`src/rtl/alu_seq.sv`:
```
// alu_seq: sequential ALU. Single-cycle logic/arith ops; a 32-iteration
// shift-add multiplier for MUL. One operation in flight at a time.
// Ports:
//   clk_i       clock, rising edge
//   rst_i       asynchronous reset, active low
//   start_i     operation request, sampled only while idle
//   ALUCtrl_i   operation code (AND/OR/ADD/SUB/SLT/NOR/MUL)
//   src1_i      operand A
//   src2_i      operand B
//   busy_o      operation in progress or completing
//   done_o      one-cycle completion pulse
//   result_o    registered result
//   zero_o      registered result==0 flag
//   overflow_o  registered signed overflow flag (ADD/SUB only)
module alu_seq (
  input  logic        clk_i,
  input  logic        rst_i,
  input  logic        start_i,
  input  logic [3:0]  ALUCtrl_i,
  input  logic [31:0] src1_i,
  input  logic [31:0] src2_i,
  output logic        busy_o,
  output logic        done_o,
  output logic [31:0] result_o,
  output logic        zero_o,
  output logic        overflow_o
);

  localparam int unsigned W   = 32;
  localparam int unsigned OPW = 4;
  localparam int unsigned CW  = 5;

  localparam logic [OPW-1:0] OP_AND = 4'b0000;
  localparam logic [OPW-1:0] OP_OR  = 4'b0001;
  localparam logic [OPW-1:0] OP_ADD = 4'b0010;
  localparam logic [OPW-1:0] OP_SUB = 4'b0110;
  localparam logic [OPW-1:0] OP_SLT = 4'b0111;
  localparam logic [OPW-1:0] OP_NOR = 4'b1100;
  localparam logic [OPW-1:0] OP_MUL = 4'b1000;

  localparam logic [CW-1:0] CNT_LAST = 5'd31;

  typedef enum logic [1:0] {
    ST_IDLE = 2'd0,
    ST_MUL  = 2'd1,
    ST_DONE = 2'd2
  } state_t;

  state_t         state_q, state_nxt;
  logic [OPW-1:0] op_q, op_nxt;
  logic [W-1:0]   a_q, a_nxt;
  logic [W-1:0]   b_q, b_nxt;
  logic [W-1:0]   acc_q, acc_nxt;
  logic [CW-1:0]  cnt_q, cnt_nxt;
  logic [W-1:0]   result_nxt;
  logic           zero_nxt;
  logic           overflow_nxt;
  logic           busy_nxt;
  logic           done_nxt;

  logic [W:0]     alu_c;
  logic [W-1:0]   term_c;
  logic [W-1:0]   prod_c;

  // Single-cycle ops; returns {overflow, result}. Unknown codes give zero.
  function automatic logic [W:0] alu_op(input logic [OPW-1:0] op,
                                        input logic [W-1:0]   a,
                                        input logic [W-1:0]   b);
    logic [W-1:0] r;
    logic         v;
    r = '0;
    v = 1'b0;
    case (op)
      OP_AND: r = a & b;
      OP_OR:  r = a | b;
      OP_NOR: r = ~(a | b);
      OP_ADD: begin
        r = a + b;
        v = (a[W-1] == b[W-1]) && (r[W-1] != a[W-1]);
      end
      OP_SUB: begin
        r = a - b;
        v = (a[W-1] != b[W-1]) && (r[W-1] != a[W-1]);
      end
      // Direct signed compare, so an overflowing difference cannot flip it.
      OP_SLT: r = ($signed(a) < $signed(b)) ? W'(1) : '0;
      default: r = '0;
    endcase
    return {v, r};
  endfunction

  assign alu_c  = alu_op(ALUCtrl_i, src1_i, src2_i);
  // One multiplier bit per iteration, LSB first.
  assign term_c = b_q[cnt_q] ? (a_q << cnt_q) : '0;
  assign prod_c = acc_q + term_c;

  // Next-state and datapath next values.
  always_comb begin
    state_nxt    = state_q;
    op_nxt       = op_q;
    a_nxt        = a_q;
    b_nxt        = b_q;
    acc_nxt      = acc_q;
    cnt_nxt      = cnt_q;
    result_nxt   = result_o;
    zero_nxt     = zero_o;
    overflow_nxt = overflow_o;
    case (state_q)
      ST_IDLE: begin
        if (start_i) begin
          op_nxt = ALUCtrl_i;
          a_nxt  = src1_i;
          b_nxt  = src2_i;
          if (ALUCtrl_i == OP_MUL) begin
            acc_nxt   = '0;
            cnt_nxt   = '0;
            state_nxt = ST_MUL;
          end else begin
            result_nxt   = alu_c[W-1:0];
            zero_nxt     = (alu_c[W-1:0] == '0);
            overflow_nxt = alu_c[W];
            state_nxt    = ST_DONE;
          end
        end
      end
      ST_MUL: begin
        acc_nxt = prod_c;
        cnt_nxt = cnt_q + CW'(1);
        if (cnt_q == CNT_LAST) begin
          result_nxt   = prod_c;
          zero_nxt     = (prod_c == '0);
          overflow_nxt = 1'b0;
          state_nxt    = ST_DONE;
        end
      end
      ST_DONE: state_nxt = ST_IDLE;
      default: state_nxt = ST_IDLE;
    endcase
    busy_nxt = (state_nxt != ST_IDLE);
    done_nxt = (state_nxt == ST_DONE);
  end

  // State and output registers.
  always_ff @(posedge clk_i or negedge rst_i) begin
    if (!rst_i) begin
      state_q    <= ST_IDLE;
      op_q       <= '0;
      a_q        <= '0;
      b_q        <= '0;
      acc_q      <= '0;
      cnt_q      <= '0;
      result_o   <= '0;
      zero_o     <= 1'b1;
      overflow_o <= 1'b0;
      busy_o     <= 1'b0;
      done_o     <= 1'b0;
    end else begin
      state_q    <= state_nxt;
      op_q       <= op_nxt;
      a_q        <= a_nxt;
      b_q        <= b_nxt;
      acc_q      <= acc_nxt;
      cnt_q      <= cnt_nxt;
      result_o   <= result_nxt;
      zero_o     <= zero_nxt;
      overflow_o <= overflow_nxt;
      busy_o     <= busy_nxt;
      done_o     <= done_nxt;
    end
  end

endmodule

```
`config.mk`:
```
export PLATFORM = ihp-sg13g2
export DESIGN_NAME = alu_seq
export DESIGN_NICKNAME = d
export VERILOG_FILES = /design/src/rtl/alu_seq.sv
export SDC_FILE = /design/constraint.sdc
export NUM_CORES = 1
export LEC_CHECK = 0
export ABC_AREA = 1
export BUFFER_PORTS_ARGS = -buffer_cell sg13g2_buf_4
export CORE_AREA = 18 18 329 270
export DETAILED_ROUTE_END_ITERATION = 10
export DIE_AREA = 0 0 347 288
export SLEW_MARGIN = 10
export SYNTH_ARGS = -nofsm -noshare
export SYNTH_HDL_FRONTEND = slang
export SYNTH_SLANG_ARGS = --single-unit
```
`constraint.sdc`:
```
create_clock -name clk_i -period 3.33 [get_ports clk_i]
set_clock_uncertainty 0.05 [all_clocks]
set_input_delay 0.333 -clock clk_i [delete_from_list [all_inputs] [get_ports clk_i]]
set_output_delay 0.333 -clock clk_i [all_outputs]
set_load 0.02 [all_outputs]
```
==> flow_summary.toml, run 1 <==
[sta]
fmax_ghz = 0.274
post-route-period-util = 1.10
drv_fanout = 1
finalSetupViolCount = 11
relSlewSlack = 0.783
slew_viol_final = 0
max_slew.worst_pin.slew_ns = 0.545
fin_hold_ws_ns = 0.200
fin_crit_ns = 3.65
setup_ws_ns = -0.321
rsz0062_at_grt = "yes"
hold_viol_final = 0

[drt]
drc = 0
drtIter0Drc = 722
ant_nets = 0
routed_via_density = 5.74
drt_wl_total_mm = 61.8
wire_per_inst_um = 25.0
num_vias = 14183
drt_pre_antenna_iters = 4

[power]
ir_worst_vdd_mv = 15.0
totalPowerFinal_mw = 11.1
p_per_area_nw_per_um2 = 378
p_leak_nw = 3180

[layout]
multi_input_area_um2 = 13600
antenna_cells = 0
syn2layout_area_growth_pct = 27.1
nets = 2532
nFillCells = 5080
final_area_um2 = 29200
drive_gt1_frac = 0.164
seq_area_um2 = 6760
final_util = 0.377

[setup_path]
cpMostUsedCell = "nand2_2"
endpoint_kind = "flip-flop"
r2r_end = "zero_o$_DFFE_PN1P_"
worst-path-max-fanout = 6
worst_path_max_delay_cell = "dfrbpq_2"
setup.worst_path.start_class = "flip-flop"
worstSetupPathType = "reg2reg"
crit_end = "zero_o$_DFFE_PN1P_"
crit_required_ns = 3.46
crit_start = "cnt_q[1]$_DFFE_PN0P_"
r2r_start = "cnt_q[1]$_DFFE_PN0P_"
worstRegToRegCells = 40
max_stage_delay_ns = 0.19
worstPathArrival_ns = 3.78
r2r_slack_ns = -0.32

[placement]
place_area_um2 = 26000
routabilityCongestion = 0.509
io_buffers = 106
dpl.hpwl_mm = 50.7

[status]
failed_checks = "fanout limit, setup timing"
status = "finished with violations"

[global_route]
grt_antenna_before_repair = 0
overflow = 0
grt_pass1_vias = 14354
grt_max_degree = 17
grt_pass1_wl_mm = 94.9
gr-usage-all-layers = 0.0796

[synth]
syn_inst = 1931
synth.avg_cell_area_um2 = 11.9
synth_ff_type = "dfrbpq_1"
ys_seq_area_frac = 0.294
ys_warn_count = 1
synth_seq_cells = 138
synthesis.nets = 2002
synth.cell_area_um2 = 23000
synth.distinct_cells = 39

[clocking]
root_buffer = "buf_16"
insertion_delay_ns = 0.30
cts-buffers-inserted = 49
htreeDepth = 5
cts_tree = "built"
path_clk_slew_ns = 0.02
clockBufferDepth = 3
clock-sinks = 138

[floorplan]
tap_cells = 0
row_count = 66
die-area_um2 = 99900
die_h_um = 288
dieWidth_um = 347
io_pins = 107
start_util = 0.297
core_um2 = 77500

[min_path]
min-delay-path-class = "in2reg"

[flow_run]
maxCapViolCount = 0
## what timing repair did
item                       in CTS  in global routing
pin swaps                      30                 37
setup buffers                  62                 42
setup endpoints to repair      15                 27
gates resized for setup        31                 53
hold buffers                    0                  0
## registers in the layout (all words and copies together), names as in the netlist
register / count
result_o: 32
cnt_q: 5
state_q: 1
a_q: 32
zero_o: 1
busy_o: 1
done_o: 1
acc_q: 32
b_q: 32
overflow_o: 1
## routing by layer
| metal | vias to the layer above | wire [um] | global-route usage |
|---|---|---|---|
| Metal1 | 7414 | - | - |
| Metal5 | - | 41 | 0 |
| Metal2 | 6359 | 29200 | 0.176 |
| Metal3 | 402 | 30200 | 0.142 |
| Metal4 | 8 | 2400 | 0.00365 |
## final cells by class
cell class                      instances  area share
Multi-Input combinational cell       1449       0.464
Sequential cell                       138       0.231
Timing Repair Buffer                  586       0.179
Clock buffer                           49      0.0761
Inverter                              237      0.0477
Clock inverter                         10     0.00186
## per-stage QoR
stage	setup slack (ns)	std cells	setup TNS, ns
finish	-0.321	2469	-1.66
CTS	-0.232	2456	-1.09
global route	-0.677	2469	-6.60
global placement	-0.314	2335	-1.31
detailed placement	-0.403	2335	-3.24
floorplan	0.196	1931	0
## cell usage after synthesis, types with 15 or more instances
master    number  area [um^2]
nand2_1      353         2560
nor2_1       219         1590
inv_1        215         1170
o21ai_1      210         1910
dfrbpq_1     138         6760
a21oi_1      127         1150
nand3_1      114         1030
nand2_2       83          904
nand2b_1      73          662
buf_1         67          486
a22oi_1       49          532
mux2_1        39          708
xnor2_1       28          406
nor2_2        25          272
buf_8         24          566
nor2b_1       23          209
a221oi_1      15          218
inv_2         15          109
## report_power, final
| part | total [mW] | internal, mW | switching (mW) |
|---|---|---|---|
| Combinational | 5.13 | 2.19 | 2.94 |
| Sequential | 3.04 | 2.87 | 0.174 |
| Clock | 2.89 | 2.14 | 0.750 |
## cell usage in the layout (no fill, tap or decap), drive strengths merged
cell type	n
nor3	13
and2	7
inv	247
and3	2
a221oi	15
a22oi	49
nor4	4
o21ai	210
or2	1
nor2b	26
xnor2	28
a21o	11
dfrbpq	138
nand3	114
mux2	41
xor2	13
nand3b	5
nand2b	87
nand2	436
nor2	244
and4	1
a21oi	133
buf	635
nand4	9
## how the worst min path moves through the flow
| stage | depth (start not counted) | from | slack [ns] | end |
|---|---|---|---|---|
| after floorplan | 2 | acc_q[1]$_DFFE_PN0P_ | 0.22 | acc_q[1]$_DFFE_PN0P_ |
| after global placement | 2 | b_q[28]$_DFFE_PN0P_ | 0.23 | b_q[28]$_DFFE_PN0P_ |
| after detailed placement | 2 | b_q[28]$_DFFE_PN0P_ | 0.23 | b_q[28]$_DFFE_PN0P_ |
| after CTS | 2 | src1_i[29] | 0.17 | a_q[29]$_DFFE_PN0P_ |
| after global routing | 2 | src1_i[29] | 0.16 | a_q[29]$_DFFE_PN0P_ |
| final | 2 | src1_i[30] | 0.20 | a_q[30]$_DFFE_PN0P_ |
## worst max-delay path: cells and delay by family, from the launching register on
family	cells	cell delay [ns]
buffers and inverters	3	0.22
AND/OR/NAND/NOR	33	2.58
flip-flops	1	0.19
AO/OA/AOI/OAI	3	0.36
XOR/XNOR	1	0.15
## cells by family after synthesis
group                  Yosys count  share of synthesized area
AND/OR/NAND/NOR                949                      0.345
AO/OA/AOI/OAI                  418                      0.175
buffers and inverters          344                      0.127
flip-flops                     138                      0.294
XOR/XNOR                        41                     0.0259
multiplexers                    41                     0.0325
Power figures use the tool's default switching activity.
==> inputs of run 2 (changes only) <==
--- a/config.mk
+++ b/config.mk
@@ -10,7 +10,9 @@
 export CORE_AREA = 18 18 329 270
 export DETAILED_ROUTE_END_ITERATION = 10
 export DIE_AREA = 0 0 347 288
+export PLACE_DENSITY = 0.57
 export SLEW_MARGIN = 10
 export SYNTH_ARGS = -nofsm -noshare
 export SYNTH_HDL_FRONTEND = slang
 export SYNTH_SLANG_ARGS = --single-unit
+export TNS_END_PERCENT = 1
==> run 2 against run 1 <==
  * The flow still finishes with violations (fanout limit, setup timing)
  * Register-to-register slack better by 0.04 ns
  * Worst setup slack better by 0.035 ns
  * Sequential power about the same
  * Final cell count fell by 0.49%
  * Clock power barely moved
  * Highest routed layer unchanged
==> flow_summary.toml, run 2 (same netlist as run 1, synthesis figures left out) <==
[clocking]
clock-sinks = 138
root_buffer = "buf_16"
cts-buffers-inserted = 49
htreeDepth = 5
clockBufferDepth = 3
insertion_delay_ns = 0.30
path_clk_slew_ns = 0.02
cts_tree = "built"
hold_buffers = 0

[layout]
multi_input_area_um2 = 13400
syn2layout_area_growth_pct = 25.7
final_common_cell = "buf_1"
nFillCells = 5176
nets = 2520
antenna_cells = 0
final_util = 0.373
drive_gt1_frac = 0.150
seq_area_um2 = 6760
layout_common_cells = "448 x buf_1, 334 x nand2_1, 225 x inv_1"

[sta]
slew_viol_final = 0
drv_fanout = 1
post-route-period-util = 1.09
relSlewSlack = 0.844
setup_ws_ns = -0.285
finalSetupViolCount = 14
hold_viol_final = 0
fmax_ghz = 0.277
fin_hold_ws_ns = 0.195
max_slew.worst_pin.slew_ns = 0.391
rsz0062_at_grt = "yes"
fin_crit_ns = 3.62

[status]
status = "finished with violations"
failed_checks = "fanout limit, setup timing"

[floorplan]
tap_cells = 0
die-area_um2 = 99900
dieWidth_um = 347
core_um2 = 77500
row_count = 66
die_h_um = 288
start_util = 0.297
io_pins = 107

[drt]
ant_nets = 0
wl_metal3_mm = 31.0
drc = 0
num_vias = 14033
drt_pre_antenna_iters = 4
metal4_length_mm = 1.53
wire_per_inst_um = 25.2
wl_metal2_mm = 29.3
drt_wl_total_mm = 61.8
drtIter0Drc = 677
routed_via_density = 5.71

[power]
ir_worst_vdd_mv = 10.1
totalPowerFinal_mw = 11.0
p_leak_nw = 3190
p_per_area_nw_per_um2 = 382

[setup_path]
worstPathArrival_ns = 3.74
r2r_end = "result_o[30]$_DFFE_PN0P_"
crit_required_ns = 3.45
setup.worst_path.start_class = "flip-flop"
worstRegToRegCells = 44
max_stage_delay_ns = 0.18
cpMostUsedCell = "nand2_2"
worst-path-max-fanout = 7
worst_path_max_delay_cell = "dfrbpq_2"
endpoint_kind = "flip-flop"
worstSetupPathType = "reg2reg"
r2r_slack_ns = -0.29
r2r_start = "cnt_q[1]$_DFFE_PN0P_"

[flow_run]
maxCapViolCount = 0

[min_path]
hold_start = "src2_i[20]"
hold_depth = 3
min-delay-path-class = "in2reg"
holdPathEnd = "b_q[20]$_DFFE_PN0P_"

[global_route]
overflow = 0
grt_pass1_vias = 14551
grt_max_degree = 17
gr-usage-all-layers = 0.0804
grt_antenna_before_repair = 0
grt_pass1_wl_mm = 95.7

[placement]
io_buffers = 106
dpl.hpwl_mm = 51.3
routabilityCongestion = 0.509
pre_cts_ws_ns = -0.389
## run 2: changes by cell type in the layout (fill, tap and decap cells not counted), sizes merged
cell,previous run,this run
buf,635,623
## run 2: layout make-up
cell class	instances	share of cell area
flip-flops and latches	138	0.234
clock buffers	49	0.0769
multi-input cells	1449	0.465
repair buffers	574	0.174
clock inverters	10	0.00188
inverters	237	0.0480
## run 2: routing by layer
metal | track usage | share of wire | vias to the layer above
Metal1 | - | - | 7377
Metal2 | 0.176 | 0.47 | 6366
Metal3 | 0.146 | 0.50 | 288
Metal4 | 0.00118 | 0.025 | 2
Metal5 | 0 | 0.00016 | -
## run 2: worst max path at each step
stage / from / depth (start not counted) / slack [ns] / end
floorplan: src2_i[1] / 51 / 0.20 / zero_o$_DFFE_PN1P_
global placement: cnt_q[0]$_DFFE_PN0P_ / 39 / -0.36 / zero_o$_DFFE_PN1P_
detailed placement: cnt_q[0]$_DFFE_PN0P_ / 39 / -0.39 / zero_o$_DFFE_PN1P_
CTS: cnt_q[1]$_DFFE_PN0P_ / 39 / -0.24 / zero_o$_DFFE_PN1P_
global route: cnt_q[1]$_DFFE_PN0P_ / 40 / -0.59 / zero_o$_DFFE_PN1P_
finish: cnt_q[1]$_DFFE_PN0P_ / 44 / -0.29 / result_o[30]$_DFFE_PN0P_
## run 2: stage by stage
step           std cells  instance area (um^2)  TNS [ns]
6_report            2457                 28900     -2.63
5_1_grt             2457                 28900     -8.65
3_5_place_dp        2351                 26100     -3.53
3_3_place_gp        2351                 26100     -2.88
2_1_floorplan       1931                 23000         0
4_1_cts             2444                 28800     -1.58
## run 2: what timing repair did
| action | 4_1_cts | 5_1_grt |
|---|---|---|
| setup buffers | 34 | 15 |
| pin swaps | 26 | 20 |
| setup endpoints to repair | 19 | 26 |
| resized for setup | 35 | 5 |
## run 2: report_power, final
| group | switching (mW) | internal, mW |
|---|---|---|
| Combinational | 2.92 | 2.18 |
| Clock | 0.755 | 2.14 |
| Sequential | 0.169 | 2.87 |
## run 2: worst max-delay path, delay by kind of cell, from the launching register on
| kind | cells | cell delay (ns) |
|---|---|---|
| AOI/OAI and AO/OA | 1 | 0.07 |
| xor gates and xnor gates | 1 | 0.11 |
| buffers and inverters | 3 | 0.24 |
| DFF | 1 | 0.18 |
| and+or+nand+nor | 39 | 2.83 |
==> inputs of run 3 (changes only) <==
--- a/config.mk
+++ b/config.mk
@@ -10,7 +10,7 @@
 export CORE_AREA = 18 18 329 270
 export DETAILED_ROUTE_END_ITERATION = 10
 export DIE_AREA = 0 0 347 288
-export PLACE_DENSITY = 0.57
+export GPL_TIMING_DRIVEN = 0
 export SLEW_MARGIN = 10
 export SYNTH_ARGS = -nofsm -noshare
 export SYNTH_HDL_FRONTEND = slang
==> run 3 against run 2 <==
  * The run still ends with fanout limit, setup timing unresolved
  * Sequential cell count did not move
  * Cell area is 2.8% lower
  * Worst setup slack got worse by 0.42 ns
  * Largest power group unchanged
==> flow_summary.toml, run 3 (same netlist as run 1, synthesis figures left out) <==
[drt]
drc = 0
drt_pre_antenna_iters = 5
routed_via_density = 6.19
metal4_length_mm = 2.81
wire_per_inst_um = 29.6
wl_metal2_mm = 28.9
wl_metal3_mm = 33.9
ant_nets = 0
drt_wl_total_mm = 66.0
num_vias = 13783
drtIter0Drc = 764

[layout]
instances_no_fill = 2228
final_common_cell = "nand2_1"
syn2layout_area_growth_pct = 22.2
final_area_um2 = 28100
layout_common_cells = "322 x nand2_1, 222 x inv_1, 210 x o21ai_1"
nets = 2291
drive_gt1_frac = 0.189
antenna_cells = 0

[sta]
setup_ws_ns = -0.706
max_slew.worst_pin.slew_ns = 0.686
fin_hold_ws_ns = 0.190
rsz0062_at_grt = "yes"
drv_fanout = 1
fmax_ghz = 0.248
finalSetupViolCount = 16
hold_viol_final = 0
fin_crit_ns = 4.04
post-route-period-util = 1.21
slew_viol_final = 0
relSlewSlack = 0.726

[power]
p_leak_nw = 3270
seqPwrFrac = 0.272
intPower_mw = 7.18
combPwrFrac = 0.466
ir_worst_vdd_mv = 26.2
switchingPower_mw = 3.93
p_per_area_nw_per_um2 = 396
totalPowerFinal_mw = 11.1
p_sw_frac = 0.354
p_clk_frac = 0.262

[floorplan]
row_count = 66
core_um2 = 77500
die-area_um2 = 99900
start_util = 0.297
die_h_um = 288
tap_cells = 0
io_pins = 107
dieWidth_um = 347

[clocking]
hold_buffers = 0
htreeDepth = 5
insertion_delay_ns = 0.30
clock-sinks = 138
root_buffer = "buf_16"
cts_tree = "built"
path_clk_slew_ns = 0.02
cts-buffers-inserted = 49
clockBufferDepth = 3

[setup_path]
endpoint_kind = "flip-flop"
worst-path-max-fanout = 6
max_stage_delay_ns = 0.17
worst_path_max_delay_cell = "dfrbpq_1"
crit_required_ns = 3.45
worstPathArrival_ns = 4.15
cpMostUsedCell = "buf_1"
setup.worst_path.start_class = "flip-flop"
worstSetupPathType = "reg2reg"

[placement]
place_area_um2 = 25000
routabilityCongestion = 0.517
dpl.hpwl_mm = 54.4
pre_cts_ws_ns = -1.05
place_inst = 2117
io_buffers = 87

[global_route]
grt_pass1_wl_mm = 97.0
grt_max_degree = 17
grt_antenna_before_repair = 0
grt_pass1_vias = 13570
overflow = 0
gr-usage-all-layers = 0.0835

[min_path]
min-delay-path-class = "in2reg"

[status]
failed_checks = "fanout limit, setup timing"
status = "finished with violations"

[flow_run]
maxCapViolCount = 0
run 3: cell types whose count changed in the layout (fill, tap and decap cells not counted), sizes merged:
cell and delta:
buf -229
run 3: routing by layer:
| layer | vias up | GRT usage | share of wire |
|---|---|---|---|
| Metal2 | 6361 | 0.173 | 0.44 |
| Metal1 | 6932 | - | - |
| Metal5 | - | 0.000710 | 0.0049 |
| Metal3 | 467 | 0.158 | 0.51 |
| Metal4 | 23 | 0.00286 | 0.043 |
run 3: layout make-up:
cell class              instances  area (um^2)
plain buffers                 105         1530
clock buffers                  49         2220
clock inverters                10         54.4
fillers                      5067        49400
inverters                     237         1400
multi-input cells            1449        13600
flip-flops and latches        138         6760
repair buffers                240         2550
run 3: worst paths after layout:
path	cells after the start	from	end	slack (ns)
max in group asynchronous	5	rst_i	b_q[21]$_DFFE_PN0P_	1.93
worst max-delay path	46	cnt_q[0]$_DFFE_PN0P_	result_o[10]$_DFFE_PN0P_	-0.71
worst max register to register	46	cnt_q[0]$_DFFE_PN0P_	result_o[10]$_DFFE_PN0P_	-0.71
worst min-delay path	2	src1_i[17]	a_q[17]$_DFFE_PN0P_	0.19
min in group asynchronous	3	rst_i	result_o[9]$_DFFE_PN0P_	0.62
worst min register to register	2	acc_q[1]$_DFFE_PN0P_	acc_q[1]$_DFFE_PN0P_	0.24
run 3: power groups by stage:
stage / Sequential, mW / Clock (mW) / Combinational, mW
after detailed placement: 3.03 / 0 / 4.45
after global routing: 3.06 / 3.00 / 5.59
final: 3.03 / 2.91 / 5.17
after CTS: 3.03 / 2.91 / 4.66
after floorplan: 3.05 / 0 / 3.19
after global placement: 3.03 / 0 / 4.26
run 3: critical path, delay by kind of cell, from the launching register on:
| kind | cells | cell delay, ns |
|---|---|---|
| AND/OR/NAND/NOR | 14 | 1.13 |
| XOR/XNOR | 1 | 0.15 |
| AO/OA/AOI/OAI | 1 | 0.05 |
| flip-flops | 1 | 0.17 |
| buffers and inverters | 30 | 2.33 |
run 3: timing repair:
item,4_1_cts,5_1_grt
endpoints found under the setup margin,47,41
resized for setup,46,53
pin swaps,26,32
setup buffers,19,35
run 3: through the flow:
step                      setup TNS [ns]   util
after detailed placement          -21.10  0.322
after global routing              -10.58  0.362
after global placement             -2.78  0.313
after CTS                          -2.49  0.356
after floorplan                        0      -
final                              -4.23  0.362
